--- src/rtl/inst_fetch_responder_pkg.sv ---
// inst_fetch_responder_pkg: shared fetch-path types and AXI encodings.
package inst_fetch_responder_pkg;
    typedef logic [31:0] virt_t;
    localparam logic [1:0] AXI_BURST_INCR = 2'b01;
    localparam logic [2:0] AXI_SIZE_4B    = 3'b010;
    localparam logic [1:0] AXI_RESP_OKAY  = 2'b00;
    localparam int         FETCH_W        = 64;
endpackage

--- src/rtl/inst_fetch_responder.sv ---
// inst_fetch_responder: uncached instruction fetch as 2-beat AXI reads, in-order return, flush drain.
module inst_fetch_responder
    import inst_fetch_responder_pkg::*;
#(
    parameter int         MAX_OUTSTANDING = 2,
    parameter logic [3:0] AXI_ID          = 4'd0
) (
    input  logic               clk,
    input  logic               resetn,
    input  logic               flush,
    input  logic               icache_req,
    input  virt_t              icache_addr,
    output logic               icache_addr_ok,
    output logic               icache_data_ok,
    output logic [FETCH_W-1:0] icache_rdata,
    output logic               icache_bus_err,
    output logic [3:0]         arid,
    output virt_t              araddr,
    output logic [7:0]         arlen,
    output logic [2:0]         arsize,
    output logic [1:0]         arburst,
    output logic               arvalid,
    input  logic               arready,
    input  logic [3:0]         rid,
    input  logic [31:0]        rdata,
    input  logic [1:0]         rresp,
    input  logic               rlast,
    input  logic               rvalid,
    output logic               rready
);
    localparam int CW = $clog2(MAX_OUTSTANDING + 1);
    localparam logic [CW-1:0] MAX_C = CW'(MAX_OUTSTANDING);

    logic               arvalid_q, arvalid_d;
    virt_t              araddr_q, araddr_d;
    logic [CW-1:0]      cnt_q, cnt_d, cancel_q, cancel_d;
    logic [31:0]        lo_q, lo_d;
    logic               err_q, err_d;
    logic               data_ok_q, data_ok_d;
    logic [FETCH_W-1:0] rdata_q, rdata_d;
    logic               bus_err_q, bus_err_d;
    logic               accept, r_lo, r_last, beat_err;
    logic               unused_ok;

    always_comb begin
        accept    = resetn && icache_req && !flush && (cnt_q < MAX_C) && (!arvalid_q || arready);
        r_lo      = rvalid && !rlast;
        r_last    = rvalid && rlast;
        beat_err  = rresp != AXI_RESP_OKAY;
        arvalid_d = accept ? 1'b1 : (arready ? 1'b0 : arvalid_q);
        araddr_d  = accept ? {icache_addr[31:3], 3'b000} : araddr_q;
        cnt_d     = cnt_q + CW'(accept) - CW'(r_last);
        // flush reloads with the post-completion count, so a same-cycle rlast is already excluded
        cancel_d  = flush ? cnt_d : (r_last && cancel_q != '0) ? cancel_q - CW'(1) : cancel_q;
        lo_d      = r_lo ? rdata : lo_q;
        err_d     = r_last ? 1'b0 : (err_q | (r_lo & beat_err));
        data_ok_d = r_last && !flush && cancel_q == '0;
        rdata_d   = data_ok_d ? {rdata, lo_q} : rdata_q;
        bus_err_d = data_ok_d ? (err_q | beat_err) : bus_err_q;
    end

    always_ff @(posedge clk or negedge resetn) begin
        if (!resetn) begin
            arvalid_q <= 1'b0;
            araddr_q  <= '0;
            cnt_q     <= '0;
            cancel_q  <= '0;
            lo_q      <= '0;
            err_q     <= 1'b0;
            data_ok_q <= 1'b0;
            rdata_q   <= '0;
            bus_err_q <= 1'b0;
        end else begin
            arvalid_q <= arvalid_d;
            araddr_q  <= araddr_d;
            cnt_q     <= cnt_d;
            cancel_q  <= cancel_d;
            lo_q      <= lo_d;
            err_q     <= err_d;
            data_ok_q <= data_ok_d;
            rdata_q   <= rdata_d;
            bus_err_q <= bus_err_d;
        end
    end

    assign icache_addr_ok = accept;
    assign icache_data_ok = data_ok_q && !flush;
    assign icache_rdata   = rdata_q;
    assign icache_bus_err = bus_err_q && icache_data_ok;
    assign arid           = AXI_ID;
    assign araddr         = araddr_q;
    assign arlen          = 8'd1;
    assign arsize         = AXI_SIZE_4B;
    assign arburst        = AXI_BURST_INCR;
    assign arvalid        = arvalid_q;
    assign rready         = 1'b1;
    // single ID, in-order responses; low address bits are implied by alignment
    assign unused_ok      = ^{rid, icache_addr[2:0]};
endmodule

--- config.mk ---
export PLATFORM = ihp-sg13g2
export DESIGN_NAME = inst_fetch_responder
export DESIGN_NICKNAME = d
export VERILOG_FILES = /design/src/rtl/inst_fetch_responder_pkg.sv /design/src/rtl/inst_fetch_responder.sv
export SDC_FILE = /design/constraint.sdc
export NUM_CORES = 1
export LEC_CHECK = 0
export ABC_AREA = 1
export BUFFER_PORTS_ARGS = -buffer_cell sg13g2_buf_2
export CAP_MARGIN = 20
export CORE_MARGIN = 20
export CORE_UTILIZATION = 25
export DETAILED_ROUTE_END_ITERATION = 10
export GPL_ROUTABILITY_DRIVEN = 0
export GPL_TIMING_DRIVEN = 0
export PLACE_DENSITY = 0.54
export REMOVE_ABC_BUFFERS = 1
export SYNTH_ARGS = -nofsm -noshare
export SYNTH_HDL_FRONTEND = slang
export SYNTH_SLANG_ARGS = --single-unit
--- constraint.sdc ---
create_clock -name clk -period 1.1 [get_ports clk]
set_input_delay 0.055 -clock clk [delete_from_list [all_inputs] [get_ports clk]]
set_output_delay 0.055 -clock clk [all_outputs]
set_load 0.005 [all_outputs]
--- ihp-sg13g2_excerpts/config.mk ---
# Some lines of ihp-sg13g2/config.mk
# The design's config.mk overrides what is set with ?=.
export DONT_USE_CELLS += \
sg13g2_lgcp_1 \
sg13g2_sighold \
sg13g2_slgcp_1 \
sg13g2_dfrbp_2
export IO_PLACER_V ?= Metal2
export IO_PLACER_H ?= Metal3
export MIN_ROUTING_LAYER    ?= Metal2
export MAX_ROUTING_LAYER    ?= Metal5
--- ihp-sg13g2_excerpts/tech.lef ---
# Some lines of ihp-sg13g2/lef/sg13g2_tech.lef
LAYER Metal1
  TYPE ROUTING ;
  DIRECTION HORIZONTAL ;
  PITCH 0.42 ;
  WIDTH 0.16 ;
END Metal1
LAYER Metal2
  TYPE ROUTING ;
  DIRECTION VERTICAL ;
  PITCH 0.48 ;
  WIDTH 0.20 ;
END Metal2
LAYER Metal3
  TYPE ROUTING ;
  DIRECTION HORIZONTAL ;
  PITCH 0.42 ;
  WIDTH 0.20 ;
END Metal3
LAYER Metal4
  TYPE ROUTING ;
  DIRECTION VERTICAL ;
  PITCH 0.48 ;
  WIDTH 0.20 ;
END Metal4
LAYER Metal5
  TYPE ROUTING ;
  DIRECTION HORIZONTAL ;
  PITCH 0.42 ;
  WIDTH 0.20 ;
END Metal5
# Some lines of ihp-sg13g2/lef/sg13g2_stdcell.lef
SITE CoreSite
  CLASS CORE ;
  SIZE 0.48 BY 3.78 ;
END CoreSite
--- ihp-sg13g2_excerpts/setRC.tcl ---
# Some lines of ihp-sg13g2/setRC.tcl
# kohm/um and pF/um, for estimates until the routed wires are extracted.
set_layer_rc -layer Metal2 -resistance 2.53519E-03 -capacitance 1.69121E-04
set_layer_rc -layer Metal3 -resistance 1.54329E-03 -capacitance 1.82832E-04
set_layer_rc -layer Metal4 -resistance 6.31424E-04 -capacitance 1.66454E-04
set_layer_rc -layer Metal5 -resistance 6.84051E-04 -capacitance 8.57431E-05
set_wire_rc -signal -resistance 2.07259E-03 -capacitance 1.73072E-04
set_wire_rc -clock -resistance 2.48603E-03 -capacitance 1.44812E-04
--- ihp-sg13g2_excerpts/cells.lib ---
/* Excerpt of the cell library that the flow read, with its values unchanged. Cells: for some kinds
   of gate, the type with the most total area after synthesis of the first run. Some cells of the
   worst setup path after layout of the first run are included. Delay tables are given for some arcs
   of that path. Where several tables fit an arc's edges, the slowest sets its delay; tables that
   set no delay on this path are left out. Further tables are examples, with their first few index
   points only. Everything else is left out. */
/* ihp-sg13g2/lib/sg13g2_stdcell_typ_1p20V_25C.lib */
library (sg13g2_stdcell_typ_1p20V_25C) {
  delay_model : table_lookup;
  capacitive_load_unit (1,pf);
  leakage_power_unit : "1pW";
  time_unit : "1ns";
  voltage_unit : "1V";
  nom_temperature : 25;
  nom_voltage : 1.2;
  operating_conditions (sg13g2_stdcell_typ_1p20V_25C) {
    process : 1;
    temperature : 25;
    voltage : 1.2;
  }
  power_lut_template (POWER_7x7ds1) {
    variable_1 : input_transition_time;
    variable_2 : total_output_net_capacitance;
  }
  lu_table_template (TIMING_DELAY_7x7ds1) {
    variable_1 : input_net_transition;
    variable_2 : total_output_net_capacitance;
  }
  power_lut_template (passive_POWER_7x1ds1) {
    variable_1 : input_transition_time;
  }
  cell (sg13g2_dfrbpq_1) {
    area : 48.9888;
    cell_leakage_power : 510.516;
    pin (Q) {
      direction : "output";
      function : "IQ";
      max_capacitance : 0.3;
    }
    pin (CLK) {
      direction : "input";
      capacitance : 0.00276968;
      rise_capacitance : 0.00296935;
      fall_capacitance : 0.00253673;
      internal_power () {
        rise_power (passive_POWER_7x1ds1) {
          index_1 ("0.0186, 0.0966, 0.174");
          values ( \
            "0.0110468, 0.0106605, 0.0106869" \
          );
        }
      }
    }
    pin (D) {
      direction : "input";
      capacitance : 0.00141962;
      rise_capacitance : 0.00140953;
      fall_capacitance : 0.00142972;
    }
    pin (RESET_B) {
      direction : "input";
      capacitance : 0.00508666;
      rise_capacitance : 0.00509659;
      fall_capacitance : 0.00507838;
    }
    ff (IQ,IQN) {
      clear : "RESET_B'";
      clocked_on : "CLK";
      next_state : "D";
    }
  }
  cell (sg13g2_mux2_1) {
    area : 18.144;
    cell_leakage_power : 246.339;
    pin (X) {
      direction : "output";
      function : "(!S*A0)+(S*A1)";
      max_capacitance : 0.3;
      internal_power () {
        related_pin : "S";
        rise_power (POWER_7x7ds1) {
          index_1 ("0.0186, 0.0966, 0.174");
          index_2 ("0.001, 0.0234, 0.039");
          values ( \
            "0.00907677, 0.00945737, 0.00948487", \
            "0.00898543, 0.00934673, 0.00940513", \
            "0.00895423, 0.00924473, 0.00930633" \
          );
        }
      }
    }
    pin (A0) {
      direction : "input";
      capacitance : 0.00278055;
      rise_capacitance : 0.00282301;
      fall_capacitance : 0.00273808;
    }
    pin (A1) {
      direction : "input";
      capacitance : 0.00288461;
      rise_capacitance : 0.0029269;
      fall_capacitance : 0.00284232;
    }
    pin (S) {
      direction : "input";
      capacitance : 0.00505031;
      rise_capacitance : 0.00509659;
      fall_capacitance : 0.00500403;
    }
  }
  cell (sg13g2_nand2_1) {
    area : 7.2576;
    cell_leakage_power : 81.2456;
    pin (Y) {
      direction : "output";
      function : "!(A*B)";
      max_capacitance : 0.3;
    }
    pin (A) {
      direction : "input";
      capacitance : 0.00288593;
      rise_capacitance : 0.00292764;
      fall_capacitance : 0.00284422;
    }
    pin (B) {
      direction : "input";
      capacitance : 0.00297812;
      rise_capacitance : 0.00309603;
      fall_capacitance : 0.0028602;
    }
  }
  cell (sg13g2_nand3_1) {
    area : 9.072;
    pin (Y) {
      direction : "output";
      function : "!(A*B*C)";
      max_capacitance : 0.3;
      timing () {
        related_pin : "A";
        timing_sense : negative_unate;
        timing_type : combinational;
        cell_fall (TIMING_DELAY_7x7ds1) {
          index_1 ("0.0186, 0.0966, 0.174, 0.3294, 0.6408, 1.263, 2.5074");
          index_2 ("0.001, 0.0234, 0.039, 0.0648, 0.108, 0.18, 0.3");
          values ( \
            "0.0439296, 0.180243, 0.273306, 0.426913, 0.684112, 1.11264, 1.82685", \
            "0.0694206, 0.217081, 0.310674, 0.464647, 0.722055, 1.15111, 1.86538", \
            "0.0856332, 0.252329, 0.347774, 0.502035, 0.759518, 1.18809, 1.90242", \
            "0.108146, 0.311207, 0.416124, 0.575859, 0.834069, 1.2623, 1.97746", \
            "0.140848, 0.401689, 0.527262, 0.708536, 0.98259, 1.41476, 2.12781", \
            "0.187646, 0.531913, 0.692326, 0.915855, 1.23504, 1.70455, 2.43509", \
            "0.254861, 0.712685, 0.926169, 1.21319, 1.61689, 2.17871, 2.99382" \
          );
        }
      }
    }
    pin (A) {
      direction : "input";
      capacitance : 0.00287977;
      rise_capacitance : 0.00291574;
      fall_capacitance : 0.0028438;
    }
    pin (B) {
      direction : "input";
      capacitance : 0.00300949;
      rise_capacitance : 0.00311491;
      fall_capacitance : 0.00290407;
    }
    pin (C) {
      direction : "input";
      capacitance : 0.00297917;
      rise_capacitance : 0.00310025;
      fall_capacitance : 0.00285809;
    }
  }
  cell (sg13g2_o21ai_1) {
    area : 9.072;
    cell_leakage_power : 126.64;
    pin (Y) {
      direction : "output";
      function : "!((A1+A2)*B1)";
      max_capacitance : 0.3;
    }
    pin (A1) {
      direction : "input";
      capacitance : 0.00337155;
      rise_capacitance : 0.00346418;
      fall_capacitance : 0.00327892;
    }
    pin (A2) {
      direction : "input";
      capacitance : 0.0033406;
      rise_capacitance : 0.00352754;
      fall_capacitance : 0.00315366;
    }
    pin (B1) {
      direction : "input";
      capacitance : 0.00320963;
      rise_capacitance : 0.00329962;
      fall_capacitance : 0.00311964;
    }
  }
  cell (sg13g2_xnor2_1) {
    area : 14.5152;
    pin (Y) {
      direction : "output";
      function : "!(A^B)";
      max_capacitance : 0.3;
      timing () {
        related_pin : "A";
        timing_sense : positive_unate;
        timing_type : combinational;
        when : "B";
        cell_rise (TIMING_DELAY_7x7ds1) {
          index_1 ("0.0186, 0.0966, 0.174, 0.3294, 0.6408, 1.263, 2.5074");
          index_2 ("0.001, 0.0234, 0.039, 0.0648, 0.108, 0.18, 0.3");
          values ( \
            "0.0729248, 0.140903, 0.184162, 0.255574, 0.375121, 0.574498, 0.906366", \
            "0.10391, 0.172873, 0.216345, 0.287862, 0.407449, 0.606753, 0.939012", \
            "0.125105, 0.195179, 0.238819, 0.31038, 0.43007, 0.62939, 0.961544", \
            "0.155739, 0.228027, 0.271689, 0.343391, 0.463161, 0.66248, 0.994477", \
            "0.198068, 0.277419, 0.320882, 0.392566, 0.512153, 0.711541, 1.04369", \
            "0.25358, 0.345386, 0.390384, 0.462101, 0.581458, 0.78095, 1.11214", \
            "0.325783, 0.438232, 0.486742, 0.560578, 0.68154, 0.882217, 1.21422" \
          );
        }
      }
    }
    pin (A) {
      direction : "input";
      capacitance : 0.00562179;
      rise_capacitance : 0.00565498;
      fall_capacitance : 0.0055886;
    }
    pin (B) {
      direction : "input";
      capacitance : 0.00508831;
      rise_capacitance : 0.00510961;
      fall_capacitance : 0.00506701;
    }
  }
}
# --- Use of the excerpt's cells after synthesis of the first run ---
synth_cell_usage:
  columns: ["lib_cell", "count", "area_um2"]
  rows:
  - ["dfrbpq_1", 133, 6515.5]
  - ["mux2_1", 61, 1106.8]
  - ["nand2_1", 60, 435.5]
  - ["o21ai_1", 43, 390.1]
  - ["nand3_1", 4, 36.3]
  - ["xnor2_1", 2, 29.0]
  - ["types not in the excerpt (16)", 143, 1157.5]
  - ["all cells", 446, 9670.7]

# --- Cell delays on the worst setup path of the routed design of the first run ---
# Extracted parasitics: loads include the wires, and delays are computed at the effective capacitance, not at the whole load.
layout_path_start:
  path_type: "reg-to-reg"
  launch_clk_at_ns: 0.3647
layout_path_arcs:
  columns: ["lib_cell", "arc", "edge_in_out", "input_wire_delay_ns", "input_slew_ns", "load_cap_pF", "cell_delay_ns"]
  rows:
  - ["dfrbpq_1", "CLK->Q", "rise->fall", 0.0000, 0.0246, 0.0137, 0.1881]
  - ["inv_1", "A->Y", "fall->rise", 0.0001, 0.0501, 0.0091, 0.0550]
  - ["nand3_1", "A->Y", "rise->fall", 0.0001, 0.0489, 0.0077, 0.0956]
  - ["nand2_1", "A->Y", "fall->rise", 0.0000, 0.0876, 0.0068, 0.0628]
  - ["dlygate4sd3_1", "A->X", "rise->rise", 0.0000, 0.0489, 0.0064, 0.3795]
  - ["xnor2_1", "A->Y", "rise->rise", 0.0000, 0.0463, 0.0048, 0.0955]
layout_path_end:
  arrival_time_ns: 1.2416
  required_time_ns: 1.3348
  slack_ns: 0.0932

==> reports/qor.txt, run 1 <==
clock share of power - 0.324
1st-iter DRT viols - 132
largest net degree at the start of global routing - 17
cell taking the most area after synthesis - dfrbpq_1
Post-DRT Antenna Nets - 0
worst slack, placed - -0.590 ns
DR vias - 4,021
DRC Markers - 0
clk_skew - 0.00578 ns
mean post-synth cell area - 21.7 µm²
initial antenna violation count - 0
TritonCTS clock tree - built
fin util - 0.374
die height - 237 µm
largest delay contributor family on the critical path - buffers and inverters
Worst Path Required - 1.33 ns
clk sinks - 133
worst vdd ir - 0.0109 V
CP bufs+invs - 2
Worst-Skew Late Latency - 0.37 ns
max-fanout violation count - 1
wire per inst - 29.2 µm
P per Cell Area - 1340 mW/mm²
maxcap violations - 0
Worst-Margin Slew - 0.242 ns
cell-by-cell trace of the critical path - inv_1, nand3_1, nand2_1, dlygate4sd3_1, xnor2_1
Worst Path Class, Setup - flip-flop to flip-flop
outcome - finished, violations left
DPL Wire Length - 16.4 mm
Tot GR Track Use - 0.0534
Reg2Reg Depth - 5
Setup crit start - cnt_q[0]
post-synthesis register bit count - 133
CP peak stage delay - 0.38 ns
GRT overflow - 0
Die ar. - 0.0560 mm²
crit start category - flip-flop
post-synthesis cell type count - 22
Worst R2R Setup Slack - 0.09 ns
sequential share of the synthesized area - 0.674
largest cells by area after synthesis - dfrbpq_1, mux2_1, nand2_1
Hold Crit Class - primary input to async pin
R2R Path Start - cnt_q[0]
count of buffers from port buffering - 166
Reg clk slew, reported paths - 0.02 ns
total CTS buffers - 49
FP Rows - 51
placed inst area - 0.0113 mm²
reg-to-reg critical path endpoint - cnt_q[0]
Sw Share - 0.194
CP Depth - 5
final setup margin - 0.0932 ns
Worst Path Max Fanout - 4
die width - 237 µm
Synth Warn # - 1
Syn Inst Count - 446
fraction of layout instances using a drive strength above 1 - 0.315
Final Cell Area - 0.0141 mm²
Int Power - 15.3 mW
Slew headroom - 0.904
total iterations of the first detailed-routing run - 4
P_sw - 3.66 mW
H-Tree Depth - 5
failing checks - fanout limit
fin nets - 846
final max-slew violation count - 0
drt total wl - 22.6 mm
Area Growth Syn to Fin - 46.2%
clk root buf - buf_8
Slowest cell on crit path - dlygate4sd3_1
Starting Density - 0.256
total I/O pin count - 195
global-route wire length before repair - 33.3 mm
ys flop type - dfrbpq_1
Static Leak - 1610 nW
sequential cell fraction of total power - 0.510
DR vias/cell - 5.21
WP data arrival - 1.24 ns
Fmax - 993 MHz
Setup-failing EPs final - 0
minimum clock period - 1.01 ns
core area - 0.0378 mm²
RSZ-0062 raised after global routing - false
Tap Cells - 0
# diodes - 0
Mapped Area - 0.00967 mm²
vias in the first global route - 4,573
crit path capture type - flip-flop
Final Hold Viols - 0
critical path endpoint - cnt_q[0]
combinational power share - 0.166
share of the synthesized area in the top cell type - 0.674
period utilisation layout - 0.915
Max Root-Sink Buffers - 3
metrics by stage:
stage	TNS [ns]	instances	total power, mW	hold slack, ns
final	0	772	18.9	0.0458
after global routing	0	772	19.8	0.0583
after detailed placement	-33.00	647	12.7	0.231
after CTS	-0.00225	770	19.1	0.0493
after floorplan	-112.18	422	10.8	0.134
after global placement	-399.58	588	12.7	0.230
flip-flops by register name, indices dropped and copies added, names as in the netlist:
| name | cells |
|---|---|
| lo_q | 32 |
| icache_rdata | 64 |
| data_ok_q | 1 |
| cnt_q | 2 |
| cancel_q | 2 |
| bus_err_q | 1 |
| err_q | 1 |
| araddr | 29 |
| arvalid | 1 |
worst min-delay path by stage:
stage / to / slack [ns] / cells after the start
floorplan: cancel_q[0] / 0.13 / 1
finish: lo_q[9] / 0.05 / 2
global route: lo_q[9] / 0.06 / 2
global placement: lo_q[21] / 0.23 / 3
detailed placement: lo_q[28] / 0.23 / 3
CTS: lo_q[9] / 0.05 / 2
final cells by class:
class	instances	area (µm²)
timing repair buffer	296	3220
fill	2298	23700
tie	21	152
clock inverter	5	27.2
inverter	37	201
sequential	133	6520
multi-input combinational	231	2520
clock buffer	49	1500
what timing repair did:
action / 4_1_cts / 5_1_grt
endpoints found under the setup margin: 90 / 60
pin swaps: 1 / 3
hold endpoints to repair: 99 / 0
setup buffers: 1 / 2
gates resized for setup: 26 / 14
hold buffers: 70 / 0
power groups by stage:
stage	logic [mW]	registers (mW)	clock network [mW]
after global routing	3.47	9.82	6.52
after CTS	3.17	9.67	6.28
final	3.14	9.66	6.13
after detailed placement	2.97	9.69	0
after floorplan	1.17	9.65	0
after global placement	3.00	9.70	0
cells in the mapped netlist (all sizes together) (2+ instances only):
master	number
a21oi	24
nor2b	2
dfrbpq	133
nand2	61
mux2	61
nand3	4
inv	37
buf	43
nor2	29
o21ai	43
and2	2
xnor2	2
placed cells by master (no fill, tap or decap), drive strengths merged:
cell,Yosys,routed
buf,43,275
nor3,1,1
inv,37,42
a21oi,24,24
nand2,61,61
dlygate4sd3,0,70
o21ai,43,43
nand2b,1,1
tiehi,1,4
nor2b,2,2
mux2,61,61
a22oi,1,1
nand3,4,4
tielo,1,17
and2,2,2
xnor2,2,2
nor2,29,29
dfrbpq,133,133
kinds of logic after synthesis:
logic type,count (synthesis),share of synthesized area
buffers and inverters,80,0.0657
AOI/OAI and AO/OA,68,0.0640
and+or+nand+nor,100,0.0777
muxes,61,0.114
xor gates and xnor gates,2,0.00300
other,2,0.00150
DFF,133,0.674
per-layer routing:
layer,wire (µm),global-route usage,vias up
Metal1,-,-,2175
Metal4,26,0,0
Metal3,11200,0.0962,9
Metal2,11300,0.119,1837
Metal5,0,0,-
(Power assumes the default switching activity.)
==> run 2: changes to the inputs <==
--- a/config.mk
+++ b/config.mk
@@ -8,12 +8,14 @@
 export ABC_AREA = 1
 export BUFFER_PORTS_ARGS = -buffer_cell sg13g2_buf_2
 export CAP_MARGIN = 20
+export CELL_PAD_IN_SITES_DETAIL_PLACEMENT = 0
+export CELL_PAD_IN_SITES_GLOBAL_PLACEMENT = 1
 export CORE_MARGIN = 20
 export CORE_UTILIZATION = 25
 export DETAILED_ROUTE_END_ITERATION = 10
 export GPL_ROUTABILITY_DRIVEN = 0
 export GPL_TIMING_DRIVEN = 0
-export PLACE_DENSITY = 0.54
+export PLACE_DENSITY = 0.63
 export REMOVE_ABC_BUFFERS = 1
 export SYNTH_ARGS = -nofsm -noshare
 export SYNTH_HDL_FRONTEND = slang
==> run 2 against run 1 <==
  * The run still ends with fanout limit unresolved
  * Final cell count down 0.26%
  * Hold slack better by 0.045 ns
  * First-iteration DRC count decreased by 20%
  * Combinational power barely moved
  * Highest routed layer unchanged
==> reports/qor.txt, run 2 (synthesis gave the netlist of run 1 again) <==
outcome - finished, violations left
failing checks - fanout limit
vias in the first global route - 4,561 (-0.26%)
Final Hold Viols - 0 (unchanged)
clk root buf - buf_8
Tap Cells - 0 (unchanged)
Max Root-Sink Buffers - 3 (unchanged)
total iterations of the first detailed-routing run - 4 (unchanged)
fraction of layout instances using a drive strength above 1 - 0.310 (-0.00438)
Final Cell Area - 0.0141 mm² (-0.28%)
max-fanout violation count - 1 (unchanged)
Worst Path Required - 1.33 ns (about the same)
wire per inst - 29.5 µm (+1.0%)
largest delay contributor family on the critical path - buffers and inverters
core area - 0.0378 mm² (unchanged)
# diodes - 0 (unchanged)
die height - 237 µm (unchanged)
cell-by-cell trace of the critical path - inv_1, nand3_1, nand2_1, dlygate4sd3_1, xnor2_1
CP peak stage delay - 0.38 ns (about the same)
P per Cell Area - 1340 mW/mm² (about the same)
drt total wl - 22.7 mm (+0.76%)
Starting Density - 0.256 (unchanged)
TritonCTS clock tree - built
Int Power - 15.3 mW (about the same)
DPL Wire Length - 16.6 mm (+1.4%)
clk sinks - 133 (unchanged)
CP bufs+invs - 2 (unchanged)
clock share of power - 0.324 (about the same)
Die ar. - 0.0560 mm² (unchanged)
total CTS buffers - 49 (unchanged)
sequential cell fraction of total power - 0.511 (about the same)
worst vdd ir - 0.0222 V (+100%)
max reg flops - 64 (unchanged)
DRC Markers - 0 (unchanged)
Fin Hold WS - 0.0910 ns (+0.0452 ns)
Slowest cell on crit path - dlygate4sd3_1
minimum clock period - 1.02 ns (+0.0155 ns)
Worst-Skew Late Latency - 0.37 ns (about the same)
Post-DRT Antenna Nets - 0 (unchanged)
fin nets - 844 (-0.24%)
H-Tree Depth - 5 (unchanged)
Worst Path Class, Setup - flip-flop to flip-flop
combinational power share - 0.166 (about the same)
period utilisation layout - 0.929 (+0.0141)
Slew headroom - 0.903 (about the same)
commonest non-fill, non-tap cell in the layout - buf_2
clk_skew - 0.00344 ns (-0.00234 ns)
Worst Path Max Fanout - 4 (unchanged)
placed inst area - 0.0113 mm² (unchanged)
Area Growth Syn to Fin - 45.8%
GRT overflow - 0 (unchanged)
largest net degree at the start of global routing - 17 (unchanged)
1st-iter DRT viols - 106 (-20%)
Sw Share - 0.192 (-0.00167)
Reg2Reg Depth - 5 (unchanged)
P_sw - 3.62 mW (-1.1%)
die width - 237 µm (unchanged)
WP data arrival - 1.25 ns (about the same)
RSZ-0062 raised after global routing - false
DR vias/cell - 5.16 (-0.91%)
DR vias - 3,974 (-1.2%)
FP Rows - 51 (unchanged)
count of buffers from port buffering - 166 (unchanged)
Worst-Margin Slew - 0.244 ns (+0.00181 ns)
Min-Delay Path Depth - 6
Fmax - 978 MHz (-1.5%)
final max-slew violation count - 0 (unchanged)
maxcap violations - 0 (unchanged)
crit start category - flip-flop
crit path capture type - flip-flop
Setup-failing EPs final - 0 (unchanged)
initial antenna violation count - 0 (unchanged)
Tot GR Track Use - 0.0544 (+0.000988)
Hold Crit Class - primary input to flip-flop
Static Leak - 1610 nW (-0.25%)
Power Total - 18.9 mW (-0.26%)
CP Depth - 5 (unchanged)
global-route wire length before repair - 33.7 mm (+1.2%)
total I/O pin count - 195 (unchanged)
Reg clk slew, reported paths - 0.02 ns (about the same)
commonest cells after routing, fill and taps aside - buf_2, dfrbpq_1, dlygate4sd3_1, mux2_1, nand2_1
run 2: per-layer routing:
metal | wire [µm] | GRT usage
Metal2 | 11100 | 0.120
Metal5 | 0 | 0
Metal3 | 11600 | 0.0993
Metal4 | 3 | 0
run 2: worst paths after layout:
path	startpoint	slack, ns	end
setup / recovery	cnt_q[0]	0.08	cnt_q[0]
hold / removal	rvalid	0.09	cnt_q[1]
setup reg to reg	cnt_q[0]	0.08	cnt_q[0]
hold reg to reg	bus_err_q	0.29	bus_err_q
max in group asynchronous	resetn	0.17	icache_rdata[11]
min in group asynchronous	resetn	0.14	icache_rdata[26]
run 2: cell type report:
type / count / area (µm²)
multi-input cells: 231 / 2510
inverters: 37 / 201
clock inverters: 5 / 27.2
tie cells: 21 / 152
clock buffers: 49 / 1500
repair buffers: 294 / 3180
fillers: 2326 / 23800
flip-flops and latches: 133 / 6520
run 2: through the flow:
stage	TNS [ns]	utilization	instances	setup slack, ns
floorplan	-112.18	-	422	-1.14
global placement	-402.34	0.288	588	-2.73
detailed placement	-34.66	0.299	647	-0.631
CTS	0	0.371	771	0.00326
global route	0	0.372	770	0.00385
finish	0	0.372	770	0.0777
run 2: power groups by stage:
stage | clock, mW | combinational [mW] | sequential [mW]
floorplan | 0 | 1.17 | 9.65
global placement | 0 | 3.00 | 9.70
detailed placement | 0 | 2.98 | 9.68
CTS | 6.23 | 3.18 | 9.66
global route | 6.47 | 3.50 | 9.80
finish | 6.12 | 3.13 | 9.64
run 2: repair_timing:
item / 4_1_cts / 5_1_grt
gates resized for setup: 22 / 11
pin swaps: 1 / 0
endpoints found under the setup margin: 90 / 52
hold buffers: 71 / 0
setup buffers: 1 / 0
hold endpoints to repair: 100 / 0
run 2: worst reg2reg max path, stage delays in order (launching register included):
cell	delay, ns
dfrbpq_1	0.20
inv_1	0.06
nand3_1	0.09
nand2_1	0.06
dlygate4sd3_1	0.38
xnor2_1	0.10
==> run 3: changes to the inputs <==
==> constraint.sdc (replaced) <==
create_clock -name clk -period 1.25 [get_ports clk]
set_input_delay 0.0625 -clock clk [delete_from_list [all_inputs] [get_ports clk]]
set_output_delay 0.0625 -clock clk [all_outputs]
set_load 0.005 [all_outputs]
==> run 3 against run 2 <==
  * The flow still finishes with violations (fanout limit)
  * Clock-buffer cell count is the same
  * Global-route usage about the same
  * Cell area shrank 0.57%
  * Routed wire length down 0.17%
  * First-iteration DRC count up 24%
  * Die area unchanged
  * Combinational power fell by 13%
  * Via count is 0.48% lower
  * Critical endpoint is now icache_rdata[3]
  * Highest routed layer unchanged
==> reports/qor.txt, run 3 (synthesis gave the netlist of run 1 again) <==
Tot GR Track Use - 0.0542 (-0.000156)
crit start category - primary input
Static Leak - 1610 nW (+0.16%)
DR vias/cell - 5.14 (-0.48%)
max-fanout violation count - 1 (unchanged)
Setup-failing EPs final - 0 (unchanged)
crit path capture type - flip-flop
Metal4 routed WL - 37 µm (+1100%)
FP Rows - 51 (unchanged)
Fin Hold WS - 0.123 ns (+0.0318 ns)
Hold Crit Class - primary input to flip-flop
vias in the first global route - 4,559 (-0.044%)
DR vias - 3,955 (-0.48%)
# diodes - 0 (unchanged)
worst vdd ir - 0.0177 V (-20%)
combinational power share - 0.164 (-0.002)
sequential cell fraction of total power - 0.511 (about the same)
count of buffers from port buffering - 166 (unchanged)
period utilisation layout - 0.942
DRC Markers - 0 (unchanged)
Post-DRT Antenna Nets - 0 (unchanged)
max reg flops - 64 (unchanged)
DPL Wire Length - 16.6 mm (unchanged)
Tap Cells - 0 (unchanged)
total I/O pin count - 195 (unchanged)
Int Power - 13.4 mW (-12%)
wire per inst - 29.5 µm (-0.17%)
Final TNS setup - 0 ns (unchanged)
clk root buf - buf_8
P_sw - 3.19 mW (-12%)
total CTS buffers - 49 (unchanged)
maxcap violations - 0 (unchanged)
Reg clk slew, reported paths - 0.02 ns (about the same)
fin nets - 844 (unchanged)
GRT overflow - 0 (unchanged)
TritonCTS clock tree - built
commonest cells after routing, fill and taps aside - buf_2, dfrbpq_1, dlygate4sd3_1, mux2_1, nand2_1
total iterations of the first detailed-routing run - 4 (unchanged)
Worst Path Required - 1.50 ns (+0.17 ns)
largest net degree at the start of global routing - 17 (unchanged)
Worst-Margin Slew - 0.249 ns (+0.00559 ns)
initial antenna violation count - 0 (unchanged)
Worst Path Max Fanout - 8 (+4)
Worst Path Class, Setup - primary input to flip-flop
placed inst area - 0.0113 mm² (unchanged)
Sw Share - 0.192 (+0.000294)
fraction of layout instances using a drive strength above 1 - 0.301 (-0.00909)
H-Tree Depth - 5 (unchanged)
outcome - finished, violations left
Area Growth Syn to Fin - 44.9%
RSZ-0062 raised after global routing - false
die width - 237 µm (unchanged)
Worst-Skew Late Latency - 0.37 ns (about the same)
Die ar. - 0.0560 mm² (unchanged)
clock share of power - 0.325 (about the same)
length of routed Metal3 wiring - 11.6 mm (-0.32%)
WP data arrival - 1.42 ns (+0.17 ns)
core area - 0.0378 mm² (unchanged)
die height - 237 µm (unchanged)
Power Total - 16.6 mW (-12%)
Slew headroom - 0.901 (-0.00223)
1st-iter DRT viols - 131 (+24%)
Metal2 WL - 11.1 mm (-0.32%)
final max-slew violation count - 0 (unchanged)
Fmax - 849 MHz
Final Hold Viols - 0 (unchanged)
Max Root-Sink Buffers - 3 (unchanged)
Final Non-Filler Cells - 770 (unchanged)
clk sinks - 133 (unchanged)
minimum clock period - 1.18 ns
global-route wire length before repair - 33.7 mm (-0.21%)
clk_skew - 0.00360 ns (+0.000162 ns)
failing checks - fanout limit
drt total wl - 22.7 mm (-0.17%)
placed cells - 647 (unchanged)
commonest non-fill, non-tap cell in the layout - buf_2
Starting Density - 0.256 (unchanged)
P per Cell Area - 1180 mW/mm² (-12%)
Final Cell Area - 0.0140 mm² (-0.57%)
## run 3: routing by layer
layer,vias to the layer above,share of wire,global-route usage
Metal4,0,0.0016,0
Metal2,1782,0.49,0.119
Metal1,2171,-,-
Metal3,2,0.51,0.0993
Metal5,-,0,0
## run 3: final cells by class
cell class | count | area [µm²]
fill | 2330 | 23800
sequential | 133 | 6520
timing repair buffer | 294 | 3110
multi-input combinational | 231 | 2510
clock buffer | 49 | 1500
inverter | 37 | 201
tie | 21 | 152
clock inverter | 5 | 27.2
## run 3: power groups by stage
stage               combinational (mW)  sequential [mW]  clock, mW
floorplan                         1.03             8.49          0
global route                      3.05             8.62       5.69
global placement                  2.64             8.53          0
CTS                               2.77             8.50       5.48
detailed placement                2.62             8.51          0
finish                            2.72             8.48       5.39
## run 3: path summary, 6_finish.rpt
check                            start               end  slack [ns]  cells after the start
setup / recovery                rvalid   icache_rdata[3]        0.07                     10
hold / removal              icache_req          cnt_q[1]        0.12                      8
setup reg to reg           cancel_q[0]   icache_rdata[3]        0.12                      7
hold reg to reg              bus_err_q         bus_err_q        0.29                      2
max in group asynchronous       resetn  icache_rdata[11]        0.22                      5
min in group asynchronous       resetn  icache_rdata[26]        0.14                      2
## run 3: what timing repair did
action                                  4_1_cts  5_1_grt
hold endpoints to repair                     99        1
pin swaps                                     1        0
endpoints found under the setup margin       39       35
setup buffers                                 1        0
hold buffers                                 69        1
gates resized for setup                       9        8
## run 3: per-stage QoR
step / worst slack (ns) / utilization
final: 0.0728 / 0.370
after global routing: 0.00543 / 0.370
after CTS: 0.0178 / 0.370
after detailed placement: -0.488 / 0.299
after global placement: -2.59 / 0.288
after floorplan: -0.988 / -
## run 3: critical path, cell delays in order
cell and delay, ns:
dlygate4sd3_1 0.36, buf_2 0.10, nand2_2 0.09, nor2_2 0.08, nand2_2 0.10, buf_4 0.12, buf_4 0.11, buf_2 0.12
buf_2 0.14, mux2_1 0.14
